[config.mk]
export PLATFORM = asap7
export DESIGN_NAME = wb_arbiter
export DESIGN_NICKNAME = d
export VERILOG_FILES = /design/src/rtl/wb_arbiter_pkg.sv /design/src/rtl/wb_arbiter_fifo.sv /design/src/rtl/wb_arbiter.sv
export SDC_FILE = /design/constraint.sdc
export NUM_CORES = 1
export LEC_CHECK = 0
export BUFFER_PORTS_ARGS = -buffer_cell BUFx2_ASAP7_75t_R
export CORE_UTILIZATION = 40
export CORNER = BC
export CTS_CLUSTER_DIAMETER = 10
export DETAILED_ROUTE_END_ITERATION = 10
export GPL_ROUTABILITY_DRIVEN = 0
export GPL_TIMING_DRIVEN = 1
export PLACE_DENSITY = 0.58
export SETUP_SLACK_MARGIN = 5.0
export SYNTH_ARGS = -nofsm -noshare
export SYNTH_HDL_FRONTEND = slang
export SYNTH_SLANG_ARGS = --single-unit
export TNS_END_PERCENT = 100
[constraint.sdc]
# times in ps, capacitances in fF
create_clock -name clk -period 230 [get_ports clk]
set_clock_uncertainty 20 [all_clocks]
set_input_delay 11.5 -clock clk [delete_from_list [all_inputs] [get_ports clk]]
set_output_delay 11.5 -clock clk [all_outputs]
set_load 1 [all_outputs]
[src/rtl/wb_arbiter_pkg.sv]
// Shared writeback types: register/word types, load funct3 encoding, writeback
// request record and the load extension helper used at LSU push time.
package wb_arbiter_pkg;

    typedef logic [4:0]  reg_addr_t;
    typedef logic [31:0] word_t;

    typedef enum logic [2:0] {
        LB  = 3'b000,
        LH  = 3'b001,
        LW  = 3'b010,
        LBU = 3'b100,
        LHU = 3'b101
    } load_f3_t;

    typedef struct packed {
        reg_addr_t rd;
        word_t     data;
    } wb_req_t;

    // Reserved funct3 codes fall through to the unmodified word.
    function automatic word_t load_extend(input word_t raw, input load_f3_t f3,
                                          input logic [1:0] offset);
        logic [7:0]  b;
        logic [15:0] h;
        word_t       r;
        case (offset)
            2'd0:    b = raw[7:0];
            2'd1:    b = raw[15:8];
            2'd2:    b = raw[23:16];
            default: b = raw[31:24];
        endcase
        h = offset[1] ? raw[31:16] : raw[15:0];
        case (f3)
            LB:      r = {{24{b[7]}}, b};
            LH:      r = {{16{h[15]}}, h};
            LBU:     r = {24'h0, b};
            LHU:     r = {16'h0, h};
            default: r = raw;
        endcase
        return r;
    endfunction

endpackage

[src/rtl/wb_arbiter_fifo.sv]
// Synchronous FIFO of writeback requests; head is read from storage so a
// pushed entry becomes visible the cycle after its push.
module wb_fifo
    import wb_arbiter_pkg::*;
#(
    parameter int DEPTH = 2
) (
    input  logic                     clk,
    input  logic                     rst_n,
    input  logic                     push,
    input  wb_req_t                  din,
    input  logic                     pop,
    output wb_req_t                  dout,
    output logic                     full,
    output logic                     empty,
    output logic [$clog2(DEPTH):0]   count
);

    localparam int AW = $clog2(DEPTH);

    wb_req_t         mem [DEPTH];
    logic [AW-1:0]   wr_ptr;
    logic [AW-1:0]   rd_ptr;
    logic            do_push;
    logic            do_pop;

    assign full    = (count == (AW+1)'(DEPTH));
    assign empty   = (count == '0);
    assign do_push = push && !full;
    assign do_pop  = pop && !empty;
    assign dout    = mem[rd_ptr];

    always_ff @(posedge clk) begin
        if (do_push) begin
            mem[wr_ptr] <= din;
        end
    end

    // Power-of-two depth lets the pointers wrap by plain overflow.
    always_ff @(posedge clk or negedge rst_n) begin
        if (!rst_n) begin
            wr_ptr <= '0;
            rd_ptr <= '0;
            count  <= '0;
        end else begin
            if (do_push) wr_ptr <= wr_ptr + 1'b1;
            if (do_pop)  rd_ptr <= rd_ptr + 1'b1;
            case ({do_push, do_pop})
                2'b10:   count <= count + 1'b1;
                2'b01:   count <= count - 1'b1;
                default: count <= count;
            endcase
        end
    end

endmodule

[src/rtl/wb_arbiter.sv]
// Writeback arbiter: round-robin between EXU results and buffered LSU loads
// into one registered regfile write port. WB_BYPASS_EN adds fwd_* outputs.
module wb_arbiter
    import wb_arbiter_pkg::*;
#(
    parameter int LSU_FIFO_DEPTH = 2
) (
    input  logic                              clk,
    input  logic                              rst_n,
    input  logic                              exu_valid,
    output logic                              exu_ready,
    input  logic [4:0]                        exu_rd,
    input  logic [31:0]                       exu_wdata,
    input  logic                              lsu_valid,
    output logic                              lsu_ready,
    input  logic [4:0]                        lsu_rd,
    input  logic [31:0]                       lsu_rdata,
    input  logic [2:0]                        lsu_funct3,
    input  logic [1:0]                        lsu_offset,
    output logic                              rf_we,
    output logic [4:0]                        rf_rd,
    output logic [31:0]                       rf_wdata,
    output logic [$clog2(LSU_FIFO_DEPTH):0]   lsu_count
`ifdef WB_BYPASS_EN
    ,
    output logic                              fwd_valid,
    output logic [4:0]                        fwd_rd,
    output logic [31:0]                       fwd_wdata
`endif
);

    wb_req_t push_req;
    wb_req_t head;
    logic    fifo_full;
    logic    fifo_empty;
    logic    grant_exu;
    logic    grant_lsu;
    logic    last_grant_lsu;

    assign push_req.rd   = lsu_rd;
    assign push_req.data = load_extend(lsu_rdata, load_f3_t'(lsu_funct3), lsu_offset);

    wb_fifo #(
        .DEPTH (LSU_FIFO_DEPTH)
    ) u_lsu_fifo (
        .clk   (clk),
        .rst_n (rst_n),
        .push  (lsu_valid),
        .din   (push_req),
        .pop   (grant_lsu),
        .dout  (head),
        .full  (fifo_full),
        .empty (fifo_empty),
        .count (lsu_count)
    );

    assign lsu_ready = !fifo_full;

    // On a tie the side that lost last time wins.
    assign grant_exu = exu_valid && (fifo_empty || last_grant_lsu);
    assign grant_lsu = !fifo_empty && (!exu_valid || !last_grant_lsu);
    assign exu_ready = grant_exu;

    always_ff @(posedge clk or negedge rst_n) begin
        if (!rst_n) begin
            rf_we          <= 1'b0;
            rf_rd          <= '0;
            rf_wdata       <= '0;
            last_grant_lsu <= 1'b1;
        end else begin
            rf_we <= 1'b0;
            if (grant_exu) begin
                rf_rd    <= exu_rd;
                rf_wdata <= exu_wdata;
                rf_we    <= (exu_rd != '0);
            end else if (grant_lsu) begin
                rf_rd    <= head.rd;
                rf_wdata <= head.data;
                rf_we    <= (head.rd != '0);
            end
            if (grant_exu || grant_lsu) begin
                last_grant_lsu <= grant_lsu;
            end
        end
    end

`ifdef WB_BYPASS_EN
    assign fwd_valid = rf_we;
    assign fwd_rd    = rf_rd;
    assign fwd_wdata = rf_wdata;
`endif

endmodule
Word-level counts from Yosys, hierarchy flattened
Memory sizes are Yosys's and may differ from the RTL's.
Index checks and enable logic that the tools add are counted.
{ "totals": {"ff_bits": 43, "ramBits": 74, "n_memories": 1, "word_cells": 50} }
{ "op_classes": {"n_eq_ne": 8, "add_sub_neg": 4, "n_reduce_logical": 18, "n_mux": 12} }
{ "mem_list": {"columns": ["memory", "depth", "width", "read_ports", "rd_ports_with_merged_regs", "wr", "line", "source"], "rows": [
  ["u_lsu_fifo.mem", 2, 37, 1, 0, 1, "wb_arbiter_fifo.sv:21", "wb_req_t mem [DEPTH];"]
]} }
{ "ops": {"columns": ["operator", "count"], "rows": [
  ["case mux 32 bit (4 select lines)", 1],
  ["2-to-1 mux 32 bit", 2],
  ["case mux 8 bit (3 select lines)", 1],
  ["2-to-1 mux 16 bit", 1],
  ["2-to-1 mux 5 bit", 2],
  ["nonzero test 5 bit", 2],
  ["equality test 2 bit, second input constant", 3],
  ["equality test 3 bit, second input constant", 2],
  ["equality test 2 x 1 -> 1 bit, second input constant", 2],
  ["logical AND 1 bit", 4],
  ["zero test 1 bit", 4],
  ["zero test 2 bit", 2],
  ["2-to-1 mux 1 bit", 4],
  ["case mux 2 bit (2 select lines)", 1],
  ["nonzero test 2 bit", 2],
  ["equality test 3 x 1 -> 1 bit, second input constant", 1],
  ["zero test 3 bit", 1],
  ["logical OR 1 bit", 3],
  ["adder 1 bit, second input constant", 2],
  ["adder 2 x 1 -> 2 bit, second input constant", 1],
  ["subtractor 2 x 1 -> 2 bit, second input constant", 1]
]} }

Longest topological paths before layout
Gate-level depths: netlist of run 1.
{ "logic_depth": {"depth_word": 6, "depth_mapped": 8, "mapped_depth_nobuf": 5} }

By module
A second synthesis of run 1 with hierarchy kept.
{ "hier_totals": {"hier_cells": 724, "area_unflattened_um2": 96.490} }
{ "modules_own_cells": {"columns": ["mod", "seq_area_each_um2", "instances", "area_each_um2", "cells_per_inst"], "rows": [
  ["wb_fifo", 23.095, 1, 50.738, 383],
  ["wb_arbiter", 14.784, 1, 45.752, 341]
]} }

Worst setup path before layout of run 1
Ideal clock, no wire load.
{ "synth_timing": {"path_type": "flip-flop to flip-flop", "start": "reg u_lsu_fifo.count[0]", "end": "mem u_lsu_fifo.mem[1][31] (netlist bit)", "required_time_ps": 195.0, "setup_slack_ps": 31.4, "arrival_time_ps": 163.6, "stages_incl_launch_ff": 9, "path_cell_list": "DFFASRHQNx1 -> BUFx6f -> INVx4 -> OA21x2 -> BUFx6f -> NAND2x2 -> AO21x2 -> BUFx6f -> OA21x2"} }
{ "synth_between": {"elab_chain_len": 5} }
{ "synth_lines": {"columns": ["element", "line", "source"], "rows": [
  ["start: declaration", "wb_arbiter_fifo.sv:16", "output logic [$clog2(DEPTH):0] count"],
  ["start signal: assignment", "wb_arbiter_fifo.sv:49", "2'b10: count <= count + 1'b1;"],
  ["start signal: assignment", "wb_arbiter_fifo.sv:50", "2'b01: count <= count - 1'b1;"],
  ["start signal: assignment", "wb_arbiter_fifo.sv:51", "default: count <= count;"],
  ["equality test 2 bit", "wb_arbiter_fifo.sv:27", "assign full = (count == (AW+1)'(DEPTH));"],
  ["zero test 1 bit", "wb_arbiter_fifo.sv:29", "assign do_push = push && !full;"],
  ["logical AND 1 bit", "wb_arbiter_fifo.sv:29", null],
  ["2-to-1 mux 1 bit", "wb_arbiter_fifo.sv:34", "if (do_push) begin"],
  ["2-to-1 mux 1 bit (not written as such)", "wb_arbiter_fifo.sv:35", "mem[wr_ptr] <= din;"],
  ["end: declaration", "wb_arbiter_fifo.sv:21", null]
]} }
No other way between the ends.

Final worst setup path of run 1
{ "layout_timing": {"start": "reg u_lsu_fifo.count[0]", "end": "mem u_lsu_fifo.mem[1][18] (netlist bit)"} }
Same word-level chain as after synthesis.

==> qor.yml, run 1 <==
dpl.cell_count: 873
ant_nets: 0
rsz0062_at_grt: "false"
reg2reg_slack_ps: 9
p_int_w: 0.003555
p_sw_frac: 0.3196
critPathSlowestCell: "DFFASRHQNx1"
fp.dieW_um: 16.65
syn_area_per_cell_um2: 0.1382
grt_remaining_overflow: 0
grt_pass1_wl_mm: 3.404
postCtsResizedCells: 0
num_rows: 53
p_sw_w: 0.001670
max_slew_margin: 0.7581
seq_area_frac_synth: 0.4414
synth-main-ff-cell: "DFFHQNx1"
synthCells: 621
syn2layout_area_growth_pct: 55.03
critPathMaxFanout: 16
p_per_area_nw_per_um2: 39270
power_frac_seq: 0.322
core_um2: 208.6
grt_max_degree: 32
post-route-min-period_ps: 221.4
grt_pass1_vias: 6856
dieHeight_um: 16.65
power.share.clock: 0.208
crit_chain: "BUFx3 -> INVx4 -> OA21x2 -> NAND2x2 -> AO21x2 -> OA21x2 -> BUFx2"
fin_hold_ws_ps: -1.045
hpwl_mm: 1.558
cpMostUsedCell: "OA21x2"
first_iter_violations: 122
start_util: 0.4113
synthesis.area_um2: 85.82
cts_sinks: 117
setup.worst_path.class: "reg2reg"
fin_nets: 1254
setup_viol_count_final: 0
grt_usage: 0.09530
clock_latency_ps: 62
cts_tree: "done"
diodes: 0
crit_path_max_incr_delay_ps: 43
fin_crit_sh: 0.9626
p_comb_frac: 0.470
clock_path_buffers: 2
routed_wl_mm: 2.405
fmax_mhz: 4517
min_path_type: "in2async"
final_max_slew_viol_count: 0
die-area_um2: 277.1
pin_count: 125
violations: "hold timing"
drive_gt1_frac: 0.6225
end_kind: "flop"
vias: 8223
p_leak_nw: 75.27
finalHoldViolCount: 2
cts_root_buf: "BUFx4"
finalNonFillerCells: 1290
maxCapViolations: 0
worst-slew-pin-transition_ps: 77.42
cp_data_arrival_time_ps: 256
path_clk_slew_ps: 11
async_reset_ff_frac: 0.3675
yosys_warnings: 1
viasPerCell: 6.374
numCtsBuffers: 17
ys_types: 36
cp_data_required_time_ps: 265
ys_ff_latch: 117
wl_per_cell_um: 1.864
status: "finished, violations left"
fin_tns_setup_ps: 0
cts_htree_levels: 4
start_kind: "flop"
drt_first_pass_iters: 4
peakVddDrop_uv: 11110
port_buffers: 124
drc: 0
==> cells in the final DEF, fill, tap and decap left out, types with 6 or more instances in the layout <==
master / n
AO21x1: 44
AND3x1: 21
OR2x2: 28
TIEHIx1: 43
OR3x1: 18
DFFHQNx1: 74
AND2x2: 37
NAND2x1: 52
NOR2x1: 24
BUFx3: 19
INVx1: 69
BUFx2: 508
OA21x2: 56
AO222x2: 32
AO32x1: 6
BUFx10: 16
AO221x1: 15
OAI21x1: 26
DFFASRHQNx1: 43
==> power by group through the flow <==
stage / Sequential (W) / Combinational, W / Clock [W]
after floorplan: 0.00169 / 0.00165 / 0
after global placement: 0.00171 / 0.00200 / 0
after detailed placement: 0.00171 / 0.00201 / 0
after CTS: 0.00168 / 0.00231 / 0.00109
after global routing: 0.00170 / 0.00256 / 0.00112
final: 0.00168 / 0.00246 / 0.00108
==> through the flow <==
stage / cell area (um^2) / worst slack [ps] / hold WS, ps / util / total power [W]
finish: 133.0 / 8.606 / -1.045 / 0.6377 / 0.005225
global route: 133.0 / 4.852 / 0.02589 / 0.6377 / 0.005380
CTS: 118.5 / 13.30 / -40.82 / 0.5678 / 0.005081
detailed placement: 98.60 / 14.22 / 5.940 / 0.4726 / 0.003727
global placement: 98.60 / 18.12 / 4.880 / 0.4726 / 0.003707
floorplan: 87.66 / 31.39 / -34.29 / - / 0.003337
==> critical path, delay by kind of cell (launching register included) <==
family	cells	cell delay, ps
AOI/OAI and AO/OA	3	92
DFF	1	43
buffers and inverters	3	40
and+or+nand+nor	1	13
==> registers in the layout, summed over array words and instances (netlist names) <==
name / flops
u_lsu_fifo.rd_ptr: 1
u_lsu_fifo.wr_ptr: 1
rf_wdata: 32
last_grant_lsu: 1
u_lsu_fifo.mem: 74
u_lsu_fifo.count: 2
rf_rd: 5
rf_we: 1
==> synthesized netlist by cell type (all sizes together) (4+ instances only) <==
cell | n | share of area
AND2 | 39 | 0.041
BUF | 42 | 0.040
OA22 | 5 | 0.0085
OR2 | 28 | 0.029
AND3 | 22 | 0.024
DFFHQN | 74 | 0.25
DFFASRHQN | 43 | 0.19
OR3 | 18 | 0.018
AO221 | 15 | 0.025
AO32 | 6 | 0.0082
NAND2 | 54 | 0.056
OAI21 | 26 | 0.035
NOR2 | 24 | 0.024
AO222 | 32 | 0.065
AND4 | 4 | 0.0048
AO21 | 46 | 0.047
OA21 | 56 | 0.067
INV | 70 | 0.036
==> kinds of logic (layout without fill, tap and decap cells) <==
logic type	count (synthesis)	count (layout)	share of synthesized area
other cells	1	43	0.0005097
xor+xnor	2	2	0.003738
simple gates	191	191	0.2000
buf+inv	112	633	0.07577
compound gates	198	198	0.2786
flops	117	117	0.4414
==> repair_timing <==
action / in CTS / in global routing
endpoints found under the setup margin: 1 / 0
hold buffers: 183 / 200
setup buffers: 2 / 0
hold endpoints to repair: 160 / 96
==> final timing paths <==
kind                                      startpoint                    end  cells after the start
worst min register to register  u_lsu_fifo.mem[0][7]   u_lsu_fifo.mem[0][7]                      1
min in group clk                           exu_valid               rf_rd[2]                      7
worst min-delay path                           rst_n      u_lsu_fifo.wr_ptr                      6
worst max-delay path             u_lsu_fifo.count[0]  u_lsu_fifo.mem[1][18]                      7
max in group asynchronous                      rst_n           rf_wdata[27]                      7
worst max register to register   u_lsu_fifo.count[0]  u_lsu_fifo.mem[1][18]                      7
==> area by class of cell <==
class	count	area [um^2]
clock buffer	25	5.774
clock inverter	7	0.5686
fill	1071	75.60
inverter	70	3.106
multi-input combinational	391	41.39
sequential	117	37.88
tap	106	3.091
tie	43	1.881
timing repair buffer	531	39.35
==> layer usage <==
metal  vias to the layer above  routed length (um)  GRT usage
M1                        3224                   -          -
M5                           2                  88    0.02683
M6                           2                   0          0
M7                           -                   1          0
M3                         474                1195     0.1834
M4                          96                 184    0.02761
M2                        4425                 933     0.2291
Note: power is estimated with default switching activity, not from simulation.
==> run 2: changes to the inputs <==
ABC_AREA = 1   (was not set)
PLACE_DENSITY = 0.57   (was 0.58)
==> qor.yml, run 2 <==
post-route-util: 0.6039  # -0.03380
p_per_area_nw_per_um2: 37480  # -4.6%
grt_pass1_wl_mm: 3.446  # +1.2%
start_util: 0.4056  # -0.005681
fin_tns_setup_ps: 0  # unchanged
rr_worst_depth: 8  # +1
path_clk_slew_ps: 11  # about the same
synth_common_cells: "NAND2x1 (124), INVx1 (102), AOI21x1 (74), DFFHQNx1 (74), NOR2x1 (64)"
critPathMaxFanout: 17  # +1
reg2reg_from: "u_lsu_fifo.count[1]"
ys_ff_latch: 117  # unchanged
diodes: 0  # unchanged
num_rows: 57  # +7.5%
post-route-min-period_ps: 220.7  # -0.7307 ps
grt_pass1_vias: 7458  # +8.8%
rsz0062_at_grt: "true"
status: "finished, violations left"
syn2layout_area_growth_pct: 48.87
hpwl_mm: 1.475  # -5.3%
syn_area_per_cell_um2: 0.1284  # -7.1%
mostFrequentLayoutCell: "BUFx2"
finalNonFillerCells: 1434  # +11%
drive_gt1_frac: 0.5242  # -0.09822
setup.worst_path.class: "reg2reg"
port_buffers: 124  # unchanged
synthesis.area_um2: 97.09  # +13%
grt_usage: 0.08735  # -0.007950
worstHoldStart: "lsu_funct3[2]"
wl_m2_um: 933  # unchanged
top_regs: "u_lsu_fifo.mem (74), rf_wdata (32), rf_rd (5)"
drt_first_pass_iters: 3  # -1
p_leak_nw: 83.59  # +11%
synth-main-ff-cell: "DFFHQNx1"
critPathSlowestCell: "DFFASRHQNx1"
holdPathEnd: "u_lsu_fifo.mem[0][24]"
end_kind: "flop"
cp_data_required_time_ps: 263  # -2 ps
fmax_mhz: 4532  # +0.33%
violations: "hold timing"
synth_most_common_cell: "NAND2x1"
synth_area_leaders: "DFFHQNx1 (22%), DFFASRHQNx1 (17%), NAND2x1 (11%)"
layout_common_cells: "BUFx2 (504), NAND2x1 (124), INVx1 (100), AOI21x1 (74), DFFHQNx1 (74)"
finalHoldViolCount: 1  # -1
reg2reg_slack_ps: 9  # about the same
grt_max_degree: 43  # +34%
setup_viol_count_final: 0  # unchanged
dieHeight_um: 17.58  # +5.6%
cts_root_buf: "BUFx4"
fin_crit_sh: 0.9594  # -0.003177
r2r_end: "u_lsu_fifo.mem[0][3]"
fp.dieW_um: 17.58  # +5.6%
yosys_warnings: 1  # unchanged
ant_nets: 0  # unchanged
first_iter_violations: 134  # +9.8%
whs_path_depth: 6
routed-wl-m3_mm: 1.175  # -1.7%
cts_sinks: 117  # unchanged
cts_htree_levels: 4  # unchanged
dpl.cell_count: 1011  # +16%
drc: 0  # unchanged
pin_count: 125  # unchanged
vias: 8458  # +2.9%
crit_path_max_incr_delay_ps: 46  # +3 ps
fin_nets: 1390  # +11%
die-area_um2: 309.0  # +12%
clock_latency_ps: 62  # about the same
core_um2: 239.3  # +15%
crit_family: "buffers and inverters"
viasPerCell: 5.898  # -7.5%
worst-slew-pin-transition_ps: 95.17  # +17.75 ps
power_w: 0.005418  # +3.7%
path_buf_inv: 4  # +1
crit_chain: "BUFx3 -> INVx2 -> NAND2x2 -> AND3x2 -> BUFx4f -> NOR2x1 -> AOI21x1 -> BUFx2"
largest_reg_flops: 74  # unchanged
yosys.area.top_type: "DFFHQNx1"
ys_types: 27  # -25%
async_reset_ff_frac: 0.3675  # unchanged
start_kind: "flop"
highest_layer: "M5"
clock_path_buffers: 2  # unchanged
numCtsBuffers: 17  # unchanged
routed_wl_mm: 2.367  # -1.6%
yosysTopAreaCellShare: 0.2223  # -0.02919
route.m4.wl_um: 175  # -4.9%
final_max_slew_viol_count: 0  # unchanged
max_slew_margin: 0.7026  # -0.05548
cp_data_arrival_time_ps: 254  # -3 ps
cts_tree: "done"
top_register: "u_lsu_fifo.mem"
wl_per_cell_um: 1.651  # -11%
seq_area_frac_synth: 0.3901  # -0.05124
fin_hold_ws_ps: -1.848  # -0.8030 ps
synthCells: 756  # +22%
grt_remaining_overflow: 0  # unchanged
maxCapViolations: 0  # unchanged
min_path_type: "in2reg"
peakVddDrop_uv: 12510  # +13%
run 2: cell count changes after synthesis, sizes merged, moves of 20 or more:
cell and change:
AND2 +20, AO222 -32, AOI21 +74, AOI22 +32, INV +34, NAND2 +71
NOR2 +40, OA21 -44, OA211 +29, OR2 -25
run 2: per-stage QoR:
stage	area (um^2)	setup slack, ps	hold WS [ps]
after floorplan	98.93	13.29	-34.29
after global placement	110.1	21.33	7.437
after detailed placement	110.1	18.17	7.694
after CTS	131.5	8.426	-40.70
after global routing	144.5	3.657	0.7905
final	144.5	9.336	-1.848
run 2: logic make-up (layout without fill, tap and decap cells):
| group | after synthesis | count (layout) | synth area share |
|---|---|---|---|
| buffers and inverters | 155 | 677 | 0.09115 |
| xor gates and xnor gates | 5 | 5 | 0.008259 |
| other | 1 | 43 | 0.0004505 |
| DFF | 117 | 117 | 0.3901 |
| and+or+nand+nor | 272 | 272 | 0.2586 |
| AOI/OAI and AO/OA | 206 | 206 | 0.2514 |
run 2: cell type report:
cell class | instances | area (um^2)
Clock buffer | 27 | 5.088
Tie cell | 43 | 1.881
Timing Repair Buffer | 541 | 40.97
Tap cell | 114 | 3.324
Sequential cell | 117 | 37.88
Fill cell | 1299 | 94.81
Multi-Input combinational cell | 483 | 50.36
Clock inverter | 5 | 0.3791
Inverter | 104 | 4.651
run 2: per-layer routing:
metal | vias up | GRT usage
M6 | 0 | 0
M1 | 3488 | -
M2 | 4499 | 0.2085
M3 | 378 | 0.1699
M7 | - | 0
M5 | 0 | 0.02430
M4 | 93 | 0.02528
run 2: worst max-delay path by stage:
stage	from	endpoint	slack, ps	cells past startpoint
floorplan	u_lsu_fifo.count[0]	rf_wdata[0]	13	7
global placement	u_lsu_fifo.count[0]	u_lsu_fifo.mem[1][26]	21	5
detailed placement	u_lsu_fifo.count[1]	u_lsu_fifo.mem[1][23]	18	6
CTS	u_lsu_fifo.count[1]	exu_ready	8	5
global route	u_lsu_fifo.count[1]	u_lsu_fifo.mem[0][3]	4	8
finish	u_lsu_fifo.count[1]	u_lsu_fifo.mem[0][3]	9	8
run 2: tightest hold or removal path: stages:
cell      delay, ps
BUFx2            10
BUFx2            13
AOI211x1          6
BUFx3            23
NOR3x1           17
AOI21x1           7
run 2: where the power goes:
| part | switching [W] | internal [W] |
|---|---|---|
| Combinational | 0.00143 | 0.00139 |
| Clock | 0.000327 | 0.000616 |
| Sequential | 0.000182 | 0.00148 |
| Total | 0.00194 | 0.00348 |
run 2: repair_timing:
| action | in CTS | in global routing |
|---|---|---|
| endpoints found under the hold margin | 160 | 101 |
| hold buffers | 212 | 167 |
| pin swaps | 1 | 1 |
| cloned | 0 | 0 |
| gates resized for setup | 3 | 7 |
| setup endpoints to repair | 1 | 35 |
| setup buffers | 4 | 8 |
